==> config.mk <==
export PLATFORM = asap7
export DESIGN_NAME = onewire_master
export DESIGN_NICKNAME = d
export VERILOG_FILES = /design/src/rtl/onewire_master.sv
export SDC_FILE = /design/constraint.sdc
export NUM_CORES = 1
export LEC_CHECK = 0
export ABC_AREA = 1
export BUFFER_PORTS_ARGS = -buffer_cell BUFx2_ASAP7_75t_R
export CORE_MARGIN = 3
export CORE_UTILIZATION = 40
export CORNER = WC
export CTS_CLUSTER_DIAMETER = 25
export DETAILED_ROUTE_END_ITERATION = 10
export GPL_ROUTABILITY_DRIVEN = 0
export SLEW_MARGIN = 20
export SYNTH_ARGS = -nofsm -noshare
export SYNTH_HDL_FRONTEND = slang
export SYNTH_SLANG_ARGS = --single-unit
==> constraint.sdc <==
# times in ps, capacitances in fF
create_clock -name C -period 640 [get_ports C]
set_input_delay 96 -clock C [delete_from_list [all_inputs] [get_ports C]]
set_output_delay 96 -clock C [all_outputs]
set_load 0.5 [all_outputs]
==> src/rtl/onewire_master.sv <==
// Open-drain 1-Wire master: sequences reset/presence, write and read slots on an IOBUF pad.
// Build option: define ONEWIRE_SYNC_EN for a 2-flop pad_i synchronizer (default: single flop).
module onewire_master #(
  parameter int CLK_PER_US = 50,
  parameter int CW         = $clog2(960 * CLK_PER_US + 1)
) (
  input  logic       C,
  input  logic       CLR,
  input  logic       cmd_valid,
  output logic       cmd_ready,
  input  logic [1:0] cmd,
  output logic       rsp_valid,
  output logic       rsp_bit,
  output logic       rsp_err,
  output logic       busy,
  output logic       pad_o,
  output logic       pad_t,
  input  logic       pad_i
);

  typedef enum logic [1:0] {IDLE, DRIVE, RELEASE, RECOVER} state_t;

  localparam logic [CW-1:0] RST_LOW  = CW'(480 * CLK_PER_US - 1);
  localparam logic [CW-1:0] RST_SMP  = CW'(550 * CLK_PER_US - 1);
  localparam logic [CW-1:0] RST_SLOT = CW'(960 * CLK_PER_US - 1);
  localparam logic [CW-1:0] W0_LOW   = CW'(60 * CLK_PER_US - 1);
  localparam logic [CW-1:0] BIT_LOW  = CW'(6 * CLK_PER_US - 1);
  localparam logic [CW-1:0] BIT_SMP  = CW'(15 * CLK_PER_US - 1);
  localparam logic [CW-1:0] BIT_SLOT = CW'(70 * CLK_PER_US - 1);

  state_t        state, state_n;
  logic [CW-1:0] cnt, cnt_n;
  logic [1:0]    cmd_q, cmd_q_n;
  logic          smp, smp_n;
  logic          err, err_n;
  logic          rsp_valid_n, rsp_bit_n, rsp_err_n, pad_t_n;
  logic          pad_s;
  logic [CW-1:0] low_m1, smp_m1, slot_m1;

`ifdef ONEWIRE_SYNC_EN
  logic [1:0] sync;
  always_ff @(posedge C or posedge CLR) begin
    if (CLR) sync <= '1;
    else     sync <= {sync[0], pad_i};
  end
  assign pad_s = sync[1];
`else
  logic sync;
  always_ff @(posedge C or posedge CLR) begin
    if (CLR) sync <= 1'b1;
    else     sync <= pad_i;
  end
  assign pad_s = sync;
`endif

  always_comb begin
    low_m1  = BIT_LOW;
    smp_m1  = BIT_SMP;
    slot_m1 = BIT_SLOT;
    case (cmd_q)
      2'b00: begin
        low_m1  = RST_LOW;
        smp_m1  = RST_SMP;
        slot_m1 = RST_SLOT;
      end
      2'b01:   low_m1 = W0_LOW;
      default: ;
    endcase
  end

  always_comb begin
    state_n     = state;
    cnt_n       = cnt;
    cmd_q_n     = cmd_q;
    smp_n       = smp;
    err_n       = err;
    rsp_valid_n = 1'b0;
    rsp_bit_n   = rsp_bit;
    rsp_err_n   = rsp_err;
    case (state)
      IDLE: begin
        if (cmd_valid) begin
          cmd_q_n = cmd;
          cnt_n   = '0;
          smp_n   = 1'b0;
          err_n   = ~pad_s;
          state_n = pad_s ? DRIVE : RECOVER;
        end
      end
      DRIVE: begin
        cnt_n = cnt + 1'b1;
        if (cnt == smp_m1) smp_n = pad_s;
        // Sample already taken inside the drive window: RELEASE would never see it, go straight to recovery.
        if (cnt == low_m1) state_n = (smp_m1 < low_m1) ? RECOVER : RELEASE;
      end
      RELEASE: begin
        cnt_n = cnt + 1'b1;
        if (cnt == smp_m1) begin
          smp_n   = pad_s;
          state_n = RECOVER;
        end
      end
      RECOVER: begin
        if (cnt != slot_m1) cnt_n = cnt + 1'b1;
        if (err || cnt == slot_m1) begin
          state_n     = IDLE;
          rsp_valid_n = 1'b1;
          rsp_err_n   = err;
          rsp_bit_n   = err ? 1'b0 : ((cmd_q == 2'b00) ? ~smp : smp);
        end
      end
      default: state_n = IDLE;
    endcase
    pad_t_n = (state_n != DRIVE);
  end

  always_ff @(posedge C or posedge CLR) begin
    if (CLR) begin
      state     <= IDLE;
      cnt       <= '0;
      cmd_q     <= '0;
      smp       <= 1'b0;
      err       <= 1'b0;
      rsp_valid <= 1'b0;
      rsp_bit   <= 1'b0;
      rsp_err   <= 1'b0;
      pad_t     <= 1'b1;
    end else begin
      state     <= state_n;
      cnt       <= cnt_n;
      cmd_q     <= cmd_q_n;
      smp       <= smp_n;
      err       <= err_n;
      rsp_valid <= rsp_valid_n;
      rsp_bit   <= rsp_bit_n;
      rsp_err   <= rsp_err_n;
      pad_t     <= pad_t_n;
    end
  end

  assign cmd_ready = (state == IDLE);
  assign busy      = ~cmd_ready;
  assign pad_o     = 1'b0;

endmodule

Yosys cells after proc, flatten, opt, wreduce, memory -nomap -nowiden
Cells that the tools add are included.
Widths: inputs -> output; s select.

storage, ports and cells
  bits of input ports = 6
  register bits after elaboration = 27
  output and inout bits = 7

operators by class
  add/sub/neg operators = 1
  muxes and demuxes = 20
  bitwise operators = 3
  magnitude comparators = 1
  equal/unequal tests = 12
  reductions and logical operators = 9

operators with widths
  kind                   count
  $eq 16x16->1           3
  $mux 16                3
  $pmux 16 s3            1
  $pmux 15 s2            1
  $add 16x1->16 const B  1
  $lt 16x16->1           1
  $ne 16x16->1           1
  $mux 15                1
  $mux 2                 5
  $pmux 2 s4             1
  $mux 1                 7
  $reduce_and 2->1       3
  $eq 2x1->1 const B     2
  $eq 2x2->1 const B     2
  $logic_not 2->1        2
  $ne 2x1->1 const B     2
  $ne 2x2->1 const B     2
  $not 1->1              3
  $reduce_and 3->1       1
  $pmux 1 s2             1
  $reduce_bool 2->1      1
  $reduce_or 2->1        1
  $logic_or 1x1->1       1

Logic depth before layout (Yosys ltp)
Gate-level depths: netlist of run 1.

  depth after elaboration = 7
  mapped depth = 12
  gate-level depth less buffers = 10

Worst setup path after synthesis of run 1
No wires, ideal clock.

  path kind = register to register
  start = register cmd_q[1]
  end = register cnt[8]
  stages on the path, launching flop included = 11
  slack = 182.3 ps
  period minus slack after synthesis = 457.7 ps
  data arrival time = 423.8 ps
  buffers on the path = 2
  required time = 606.1 ps
  library setup time = 33.9 ps
  cells stage by stage = DFFASRHQNx1 -> NAND2x2 -> BUFx6f -> XOR2x1 -> NAND2x1 -> NOR2x1 -> NAND2x1 -> AOI21x1 -> BUFx6f -> AND2x2 -> AO21x2

between the ends
  longest elaborated chain between the ends = 5

ends and longest elaborated chain
  what                        RTL line  text
  from (decl)                 33        logic [1:0] cmd_q, cmd_q_n;
  from (signal assigned)      131       cmd_q <= cmd_q_n;
  $logic_not 2->1             60        case (cmd_q)
  $mux 16                     60
  $ne 16x16->1                104       if (cnt != slot_m1) cnt_n = cnt + 1'b1;
  $ne 2x2->1 (no line)        -
  $reduce_and 2->1 (no line)  -
  to (signal assigned)        130       cnt <= cnt_n;
  to (decl)                   32        logic [CW-1:0] cnt, cnt_n;

No other way between the ends.
A chain may end at the register's enable or synchronous reset.

Final worst setup path of run 1
  start = register cmd_q[1]
  end = register cnt[13]

The elaborated chain is that of the path after synthesis.

==> summary.txt, run 1 <==
Run status
  – Status: completed

Yosys
  – Top cells by area, synth: DFFASRHQNx1 (34%), NAND2x1 (11%), NOR2x1 (11%)
  – Distinct cell type count after synthesis: 32
  – Top FF cell, synth: DFFASRHQNx1
  – Synthesis Warnings: 1
  – Yosys top cell area share: between 30 and 40%
  – Syn Std Cell Area: 30.5 sq um
  – Mapped Avg Cell Area: 0.122 sq um
  – Fraction of registers with async set/reset: 100%
  – Cell count after synthesis: 250
  – Yosys reg bits: 27
  – Synth area leader: DFFASRHQNx1
  – Most frequent cells after synthesis: NAND2x1 (38), NOR2x1 (37), INVx1 (36), DFFASRHQNx1 (27), AO21x1 (20)
  – Sequential area share after synthesis: 33.5%
  – Top-count cell post-synth: NAND2x1

Detailed routing
  – Vias post-DR: 1972
  – Initial DRC Count: 55
  – Post-route ant nets: 0
  – Drt wl/cell: between 1.5 and 2 um
  – Pre-antenna DRT Iters: 2
  – Final WL: between 500 and 600 um
  – DR DRC count: 0
  – Routed length on M2: between 200 and 250 um
  – Vias/cell: around 5.8
  – Wire length on M4: 22 um
  – M3 wire length: 269 um

Setup path
  – CP Max Fanout: 21
  – Worst path cell trace: NAND2x2, INVx1, NAND2x1, NAND2x1, AOI21x1, NAND2x1, AOI21x1, BUFx3, AND2x2, AO21x1
  – Worst Path Arrival: between 600 and 700 ps
  – Crit-path leading delay family: simple AND/OR/NAND/NOR gates
  – Reg2reg start: cmd_q[1]$_DFFE_PP0P_
  – CP Launch Type: register
  – CP Class: register to register
  – Worst path required time: around 690 ps
  – R2R Path End: cnt[13]$_DFFE_PP0P_
  – Crit path top cell by count: NAND2x1
  – Bufs and invs on worst path: 2
  – Crit end category: register
  – Slowest CP cell: DFFASRHQNx1
  – R2R setup slack: about 75 ps
  – CP max stage delay: 143 ps
  – FF-to-FF path depth: 10

Worst hold path
  – Hold Crit Start: pad_i
  – Hold-critical path depth: 2
  – End of the worst hold path: pad_s$_DFF_PP1_
  – Hold WC Path Type: input pin to register

Power
  – Worst VDD drop: 0.489 mV
  – Sw Ratio: 29.3%
  – Pleak: ~400 nW
  – Share of total power in combinational logic: 5.7%
  – Clock share of power: 35.8%
  – Sequential power share: between 50% and 60%
  – Pwr/cell area: 1390 nW/um^2
  – Total design power: 0.0468 mW
  – P_int: 0.0327 mW
  – Switching power: roughly 0.014 mW

Clock tree
  – Clock Latency Late Sink: 77 ps
  – TritonCTS buffer count: 3
  – CTS tree: done
  – Clk slew on worst S/H paths: around 72 ps
  – Sink Count: 27
  – CTS root buf: BUFx2
  – Post-CTS Setup Repair Bufs: 0
  – Post-CTS resize count: 0
  – CTS H-Tree Depth: 1
  – Max Buffers Root-to-Sink: 2

Layout
  – ANT cells: 0
  – Total Nets Final: 287
  – Fraction of layout cells with a size suffix above 1: 17.9%
  – Area delta synth->final: 9.88%
  – Fill count: 413

Die
  – # rows: 31
  – Die W: 14.7 um
  – Core area: 72.8 sq um
  – Die H: 14.7 um
  – # IOs: 13
  – Initial Util: between 40% and 50%
  – Full die area: 217 sq um

STA
  – Final Cycle Share: 88.3%
  – F_max: 1.77 GHz
  – Slew Viols, Final: 0
  – Final clock skew: 7.50 ps
  – Final setup fails: 0
  – Worst-Margin Slew: 185 ps
  – Unrepaired setup endpoints after global routing: no
  – Final hold viol count: 0
  – Final WS setup: 74.7 ps
  – Fin Setup TNS: 0 ps
  – Final worst path period need: approximately 570 ps
  – Worst slew margin: ~42%

Global route
  – First-pass GRT wire length: around 890 um
  – Vias in the first global route: 1789
  – GRT Total Usage: approximately 3.1%
  – Largest net degree at the start of global routing: 28
  – Total congestion overflow: 0

Placement
  – Dpl hpwl: 426 um
  – Dpl ws: 83.0 ps
  – Port-buffer cells: 11

Job
  – Max-cap violations: 0
## layout make-up
type                       instances  area (sq um)  share of cell area, %
tap                               62          1.81                   5.39
sequential                        27          10.2                   30.5
timing repair buffer              13         0.962                   2.87
inverter                          38          1.74                   5.17
tie                               28          1.22                   3.65
clock buffer                       4         0.292                  0.869
multi-input combinational        170          17.3                   51.6
## power groups by stage
stage / logic [mW] / registers (mW) / clock network (mW)
4_1_cts: 0.00258 / 0.0274 / 0.0170
5_1_grt: 0.00292 / 0.0274 / 0.0183
6_report: 0.00267 / 0.0274 / 0.0168
3_3_place_gp: 0.00256 / 0.0283 / 0
2_1_floorplan: 0.00203 / 0.0283 / 0
3_5_place_dp: 0.00258 / 0.0283 / 0
## flip-flops by register name, summed over array words and instances (netlist names)
signal and flops:
cnt 16, cmd_q 2, state 2, err 1, pad_s 1, pad_t 1
rsp_bit 1, rsp_err 1, rsp_valid 1, smp 1
## kinds of logic after synthesis
kind of cell,count (synthesis),share of synthesized area [%]
buffers and inverters,51,9.55
AO/OA/AOI/OAI,52,18.3
flip-flops,27,33.5
XOR/XNOR,10,5.30
other,2,0.286
AND/OR/NAND/NOR,108,33.0
## per-layer routing
metal / GRT usage [%] / vias to the layer above / share of wire, %
M7: 0 / - / 0
M4: 0.826 / 13 / 4.1
M5: 0.877 / 0 / 3.3
M2: 7.21 / 1113 / 43
M1: - / 804 / -
M6: 0 / 0 / 0
M3: 6.22 / 42 / 50
## worst max-delay path by stage
stage                          from                  end  slack (ps)  depth (start not counted)
3_3_place_gp   cmd_q[1]$_DFFE_PP0P_  cnt[13]$_DFFE_PP0P_          98                         10
6_report       cmd_q[1]$_DFFE_PP0P_  cnt[13]$_DFFE_PP0P_          75                         10
4_1_cts        cmd_q[1]$_DFFE_PP0P_  cnt[13]$_DFFE_PP0P_          72                         10
2_1_floorplan  cmd_q[1]$_DFFE_PP0P_   cnt[8]$_DFFE_PP0P_         182                         10
5_1_grt        cmd_q[1]$_DFFE_PP0P_  cnt[13]$_DFFE_PP0P_          50                         10
3_5_place_dp   cmd_q[1]$_DFFE_PP0P_  cnt[13]$_DFFE_PP0P_          83                         10
## cells in the final DEF (no fill, tap or decap), types with 2 or more instances in the layout
cell	instances
AND2x2	12
AND3x1	7
AO21x1	20
AOI21x1	9
BUFx2	16
DFFASRHQNx1	27
INVx1	35
INVx2	2
NAND2x1	38
NAND3x1	3
NOR2x1	37
NOR3x1	4
OA21x2	3
OAI21x1	12
OAI22x1	4
OR3x1	3
TIEHIx1	27
XOR2x2	8
## what timing repair did
item | CTS | global route
hold endpoints to repair | 0 | 1
hold buffers | 0 | 1
endpoints found under the setup margin | 0 | 0
## metrics by stage
| step | util [%] | hold slack, ps | cells | cell area, sq um |
|---|---|---|---|---|
| 4_1_cts | 46.0 | 3.85 | 341 | 33.5 |
| 3_3_place_gp | 45.6 | 100 | 337 | 33.2 |
| 2_1_floorplan | - | 77.1 | 276 | 31.7 |
| 3_5_place_dp | 45.6 | 101 | 337 | 33.2 |
| 6_report | 46.1 | 31.2 | 342 | 33.6 |
| 5_1_grt | 46.1 | 24.1 | 342 | 33.6 |
No activity file was read; power rests on OpenSTA's default activity.
==> run 2, diff against run 1 <==
--- a/config.mk
+++ b/config.mk
@@ -5,7 +5,6 @@
 export SDC_FILE = /design/constraint.sdc
 export NUM_CORES = 1
 export LEC_CHECK = 0
-export ABC_AREA = 1
 export BUFFER_PORTS_ARGS = -buffer_cell BUFx2_ASAP7_75t_R
 export CORE_MARGIN = 3
 export CORE_UTILIZATION = 40
==> run 2 against run 1 <==
Clock power grew 23%. Setup slack got worse by 36 ps. Global-route usage barely moved. Maximum frequency shrank 6.0%. Largest power group unchanged. Critical path type unchanged. Routed wire length is 7.9% lower. Flip-flop and latch count unchanged. Clock-buffer cell count did not move. Sequential share of layout area up 4.8 points. Clock skew increased by 2.5 ps. Non-clock buffer count grew 7. Highest routed layer unchanged. Final cell count fell by 18%.
==> summary.txt, run 2 <==
Layout
  – Non-Filler Instances: 281 (-18%)
  – Area delta synth->final: 11.4%
  – Register area: 10.2 sq um (unchanged)
  – Largest registers: cnt x16, cmd_q x2, state x2
  – Multi-input logic area: 12.9 sq um (-25%)
  – Fill count: 338 (-18%)
  – Total Nets Final: 232 (-19%)
  – Fraction of layout cells with a size suffix above 1: 26.2% (+8.4 points)
  – ANT cells: 0 (unchanged)
  – Most frequent cells in the layout: DFFASRHQNx1 (27), TIEHIx1 (27), INVx1 (24)
  – Top reg by flops: cnt
  – Post-route design area: 29.0 sq um (-14%)
  – Max FFs per register: 16 (unchanged)

Yosys
  – Top-count cell post-synth: DFFASRHQNx1
  – Most frequent cells after synthesis: DFFASRHQNx1 (27), INVx1 (25), BUFx2 (17), OAI21x1 (15), OR3x1 (15)
  – Fraction of registers with async set/reset: 100% (unchanged)
  – Synthesis Warnings: 1 (unchanged)
  – Mapped Avg Cell Area: 0.132 sq um (+8.2%)
  – Top cells by area, synth: DFFASRHQNx1 (39%), OAI21x1 (6.7%), OR3x1 (5.0%)
  – Distinct cell type count after synthesis: 32 (unchanged)
  – Syn Std Cell Area: 26.0 sq um (-15%)
  – Yosys top cell area share: 39.3% (+5.8 points)
  – Top FF cell, synth: DFFASRHQNx1
  – Cell count after synthesis: 197 (-21%)
  – Yosys reg bits: 27 (unchanged)
  – Sequential area share after synthesis: 39.3% (+5.8 points)
  – Synth area leader: DFFASRHQNx1

Setup path
  – Crit end category: register
  – Worst path required time: 692 ps (-2 ps)
  – Worst Path Arrival: 653 ps (+34 ps)
  – CP Max Fanout: 6 (-71%)
  – CP Class: register to register
  – Origin of the worst setup path: cnt[3]$_DFFE_PP0P_
  – Reg2reg start: cnt[3]$_DFFE_PP0P_
  – CP Launch Type: register

Detailed routing
  – Vias post-DR: 1846 (-6.4%)
  – Initial DRC Count: 62 (+13%)
  – Drt wl/cell: 1.77 um (+12%)
  – DR DRC count: 0 (unchanged)
  – Vias/cell: 6.57 (+14%)
  – Pre-antenna DRT Iters: 2 (unchanged)
  – Final WL: 498 um (-7.9%)
  – Post-route ant nets: 0 (unchanged)

Clock tree
  – Hold bufs inserted after CTS: 0 (unchanged)
  – Post-CTS Setup Repair Bufs: 0 (unchanged)
  – CTS root buf: BUFx2
  – Post-CTS resize count: 0 (unchanged)
  – TritonCTS buffer count: 3 (unchanged)
  – Sink Count: 27 (unchanged)
  – Clk slew on worst S/H paths: 74 ps (+2 ps)
  – Max Buffers Root-to-Sink: 2 (unchanged)
  – CTS H-Tree Depth: 1 (unchanged)
  – CTS tree: done
  – Clock Latency Late Sink: 79 ps (+2 ps)

STA
  – Final Cycle Share: 93.9% (+5.6 points)
  – Final hold viol count: 0 (unchanged)
  – Final worst path period need: 601 ps (+35.9 ps)
  – Final WS setup: 38.8 ps (-35.9 ps)
  – Worst slew margin: 32.9% (-9.1 points)
  – Final clock skew: 10.0 ps (+2.52 ps)
  – Fin Setup TNS: 0 ps (unchanged)
  – Unrepaired setup endpoints after global routing: no
  – F_max: 1.66 GHz (-6.0%)
  – Slew Viols, Final: 0 (unchanged)
  – Final setup fails: 0 (unchanged)
  – Worst-Margin Slew: 215 ps (+29.2 ps)

Die
  – # IOs: 13 (unchanged)
  – Die H: 14.1 um (-4.5%)
  – Initial Util: 43.1% (+1.1 points)
  – Die W: 14.1 um (-4.5%)
  – Core area: 60.4 sq um (-17%)
  – # rows: 28 (-9.7%)
  – Full die area: 198 sq um (-8.9%)

Worst hold path
  – Hold WC Path Type: input pin to register
  – Hold Crit Start: pad_i

Placement
  – Port-buffer cells: 11 (unchanged)
  – Dpl hpwl: 393 um (-7.9%)
  – Placed cell area: 28.5 sq um (-14%)
  – Dpl ws: 57.6 ps (-25.3 ps)
  – DP Cell Count: 276 (-18%)

Power
  – Pwr/cell area: 1680 nW/um^2 (+20%)
  – Worst VDD drop: 0.832 mV (+70%)
  – Pleak: 334 nW (-16%)
  – Total design power: 0.0487 mW (+3.9%)

Run status
  – Status: completed

Job
  – Max-cap violations: 0 (unchanged)

Global route
  – GRT Total Usage: 3.16% (+0.030 points)
  – Largest net degree at the start of global routing: 20 (-29%)
  – Total congestion overflow: 0 (unchanged)
  – First-pass GRT wire length: 833 um (-6.0%)
  – Vias in the first global route: 1703 (-4.8%)
-- run 2: per-layer routing --
| layer | track usage (%) | wire length (um) |
|---|---|---|
| M2 | 7.22 | 203 |
| M3 | 6.20 | 241 |
| M4 | 1.16 | 43 |
| M5 | 0.712 | 10 |
| M6 | 0 | 0 |
| M7 | 0 | 0 |
-- run 2: critical path, cell delays in order, from the launching register on --
cell and delay [ps]:
DFFASRHQNx1 135, OR5x1 107, OR5x1 100, OR4x1 88, OR3x1 60, XOR2x2 55
AND2x4 27
-- run 2: logic make-up after synthesis --
| group | share of synthesized area (%) |
|---|---|
| other cells | 0.336 |
| flops | 39.3 |
| simple gates | 24.9 |
| buf+inv | 10.8 |
| xor+xnor | 2.46 |
| compound gates | 22.2 |
-- run 2: layout make-up --
cell class / count / area share (%)
clock buffers: 4 / 1.46
inverters: 25 / 3.82
multi-input cells: 121 / 44.5
flip-flops and latches: 27 / 35.3
well taps: 56 / 5.63
tie cells: 28 / 4.22
repair buffers: 20 / 5.03
-- run 2: path summary, 6_finish.rpt --
path / endpoint / cells past startpoint / slack, ps
min in group asynchronous: cnt[6]$_DFFE_PP0P_ / 2 / 35
setup reg to reg: cnt[15]$_DFFE_PP0P_ / 6 / 39
hold reg to reg: rsp_err$_DFFE_PP0P_ / 1 / 82
max in group asynchronous: cnt[5]$_DFFE_PP0P_ / 3 / 490
hold / removal: pad_s$_DFF_PP1_ / 2 / 29
setup / recovery: cnt[15]$_DFFE_PP0P_ / 6 / 39
-- run 2: report_power, final --
part	internal, mW	total, mW	switching (mW)
registers	0.0251	0.0252	0.0000862
clock network	0.00896	0.0207	0.0117
logic	0.000479	0.00275	0.00200
total	0.0345	0.0487	0.0138
-- run 2: stage by stage --
| stage | utilization, % | hold WS (ps) |
|---|---|---|
| floorplan | - | 77.1 |
| global placement | 47.2 | 84.7 |
| detailed placement | 47.2 | 84.7 |
| CTS | 47.9 | 1.06 |
| global route | 48.0 | 23.3 |
| finish | 48.0 | 29.0 |
==> run 3, diff against run 2 <==
--- a/config.mk
+++ b/config.mk
@@ -5,6 +5,7 @@
 export SDC_FILE = /design/constraint.sdc
 export NUM_CORES = 1
 export LEC_CHECK = 0
+export ABC_AREA = 1
 export BUFFER_PORTS_ARGS = -buffer_cell BUFx2_ASAP7_75t_R
 export CORE_MARGIN = 3
 export CORE_UTILIZATION = 40
@@ -12,6 +13,7 @@
 export CTS_CLUSTER_DIAMETER = 25
 export DETAILED_ROUTE_END_ITERATION = 10
 export GPL_ROUTABILITY_DRIVEN = 0
+export SKIP_LAST_GASP = 1
 export SLEW_MARGIN = 20
 export SYNTH_ARGS = -nofsm -noshare
 export SYNTH_HDL_FRONTEND = slang
==> constraint.sdc (replaced) <==
# times in ps, capacitances in fF
create_clock -name C -period 670 [get_ports C]
set_input_delay 100.5 -clock C [delete_from_list [all_inputs] [get_ports C]]
set_output_delay 100.5 -clock C [all_outputs]
set_load 0.5 [all_outputs]
==> run 3 against run 2 <==
Global-route usage about the same. Flip-flop and latch count stayed put. Largest cell class unchanged. Clock skew decreased by 2.2 ps. Hold slack worse by 19 ps. Register-to-register slack gained 66 ps. Power shrank 8.5%. First-iteration DRC count rose by 1.6%. Clock-buffer cell count unchanged. Setup slack improved by 66 ps. Clock power shrank 24%. Highest routed layer unchanged. Routed wire length grew 9.6%. Via count increased by 6.6%.
==> summary.txt, run 3 (synthesized netlist as in run 1, its figures left out) <==
Layout
  – Most frequent cells in the layout: NAND2x1 (38), NOR2x1 (37), INVx1 (35)
  – Area delta synth->final: 9.64%
  – Fraction of layout cells with a size suffix above 1: 17.6% (-8.7 points)
  – Fill count: 388 (+15%)
  – Max FFs per register: 16 (unchanged)
  – Top reg by flops: cnt
  – Most common cell after layout, fill and taps aside: NAND2x1
  – Util after Layout: 46.0% (-2.0 points)
  – Largest registers: cnt x16, cmd_q x2, state x2
  – ANT cells: 0 (unchanged)
  – Total Nets Final: 286 (+23%)

Die
  – Full die area: 217 sq um (+9.8%)
  – # IOs: 13 (unchanged)
  – # rows: 31 (+11%)
  – Initial Util: 42.0% (-1.1 points)
  – Core area: 72.8 sq um (+20%)
  – Die W: 14.7 um (+4.8%)
  – Die H: 14.7 um (+4.8%)

Power
  – Worst VDD drop: 0.481 mV (-42%)
  – Pleak: 398 nW (+19%)
  – Pwr/cell area: 1330 nW/um^2 (-21%)

Job
  – Max-cap violations: 0 (unchanged)

Clock tree
  – Post-CTS resize count: 0 (unchanged)
  – Sink Count: 27 (unchanged)
  – Hold bufs inserted after CTS: 0 (unchanged)
  – CTS H-Tree Depth: 1 (unchanged)
  – Post-CTS Setup Repair Bufs: 0 (unchanged)
  – TritonCTS buffer count: 3 (unchanged)
  – Max Buffers Root-to-Sink: 2 (unchanged)
  – Clock Latency Late Sink: 77 ps (-2 ps)
  – CTS root buf: BUFx2
  – CTS tree: done
  – Clk slew on worst S/H paths: 70 ps (-4 ps)

Placement
  – Dpl hpwl: 426 um (+8.3%)
  – Port-buffer cells: 11 (unchanged)

Global route
  – First-pass GRT wire length: 880 um (+5.6%)
  – GRT Total Usage: 3.15% (-0.014 points)
  – Largest net degree at the start of global routing: 28 (+40%)
  – Total congestion overflow: 0 (unchanged)
  – Vias in the first global route: 1775 (+4.2%)

Worst hold path
  – Hold WC Path Type: input pin to register

STA
  – Final clock skew: 7.83 ps (-2.19 ps)
  – Final hold viol count: 0 (unchanged)
  – F_max: 1.77 GHz (+6.4%)
  – Final Cycle Share: 84.4% (-9.6 points)
  – Worst-Margin Slew: 192 ps (-22.7 ps)
  – Fin Setup TNS: 0 ps (unchanged)
  – Final setup fails: 0 (unchanged)
  – Slew Viols, Final: 0 (unchanged)
  – Worst slew margin: 40.0% (+7.1 points)
  – Final worst path period need: 565 ps (-36.0 ps)
  – Unrepaired setup endpoints after global routing: no

Setup path
  – CP Class: register to register
  – Worst path required time: 723 ps (+31 ps)
  – CP Max Fanout: 21 (+15)
  – Crit end category: register
  – CP Launch Type: register
  – Worst Path Arrival: 619 ps (-35 ps)

Detailed routing
  – Post-route ant nets: 0 (unchanged)
  – Wire length on M4: 25 um (-42%)
  – M3 wire length: 274 um (+14%)
  – Final WL: 546 um (+9.6%)
  – Drt wl/cell: 1.60 um (-9.7%)
  – Initial DRC Count: 63 (+1.6%)
  – Vias/cell: 5.77 (-12%)
  – Pre-antenna DRT Iters: 4 (+2)
  – DR DRC count: 0 (unchanged)
  – Routed length on M2: 230 um (+13%)
  – Vias post-DR: 1967 (+6.6%)

Run status
  – Status: completed
-- run 3: cell types whose count changed in the layout (fill, tap and decap cells not counted), moves of 4 or more --
cell / delta
NAND2x1: +28
NOR3x1: +4
OR3x1: -12
AND2x2: +5
BUFx2: -8
OR5x1: -8
INVx1: +11
XOR2x2: +6
OA211x2: -10
AO21x1: +16
NOR2x1: +33
-- run 3: final timing paths --
check	startpoint	endpoint	slack [ps]	cells after the start
max in group asynchronous	CLR	pad_t$_DFF_PP1_	518	2
setup / recovery	cmd_q[1]$_DFFE_PP0P_	cnt[13]$_DFFE_PP0P_	105	10
hold / removal	pad_i	pad_s$_DFF_PP1_	10	1
min in group asynchronous	CLR	cmd_q[0]$_DFFE_PP0P_	58	2
hold reg to reg	rsp_err$_DFFE_PP0P_	rsp_err$_DFFE_PP0P_	97	2
setup reg to reg	cmd_q[1]$_DFFE_PP0P_	cnt[13]$_DFFE_PP0P_	105	10
-- run 3: layout make-up --
| type | instances | area [sq um] | area share (%) |
|---|---|---|---|
| clock buffer | 4 | 0.292 | 0.871 |
| sequential | 27 | 10.2 | 30.6 |
| multi-input combinational | 170 | 17.3 | 51.7 |
| timing repair buffer | 12 | 0.889 | 2.66 |
| inverter | 38 | 1.74 | 5.18 |
| tie | 28 | 1.22 | 3.66 |
| tap | 62 | 1.81 | 5.40 |
-- run 3: critical path, stage by stage (launching register included) --
cell         delay (ps)
DFFASRHQNx1         142
NAND2x2              80
INVx1                53
NAND2x1              30
NAND2x1              19
AOI21x1              29
NAND2x1              20
AOI21x1              18
BUFx3                66
AND2x2               50
AO21x1               24
-- run 3: power by group --
part | switching, mW | leakage (nW) | internal [mW] | total, mW
sequential | 0.0000472 | 64.9 | 0.0260 | 0.0262
combinational | 0.00181 | 330 | 0.000371 | 0.00251
clock | 0.0111 | 3.77 | 0.00476 | 0.0158
-- run 3: routing by layer --
layer  GRT usage (%)  vias up  share of wire, %
M1                 -      803                 -
M2              7.08     1099                42
M3              6.36       52                50
M4             0.845       13               4.6
M5             0.914        0               2.9
M6                 0        0                 0
M7                 0        -                 0
-- run 3: per-stage QoR --
stage	area [sq um]	setup WS, ps	total power [mW]	hold slack, ps	cells
detailed placement	33.2	115	0.0295	101	337
global placement	33.2	128	0.0295	100	337
CTS	33.5	104	0.0452	6.86	341
floorplan	31.7	212	0.0290	81.6	276
finish	33.5	105	0.0445	10.4	341
global route	33.5	80.3	0.0467	0.558	341
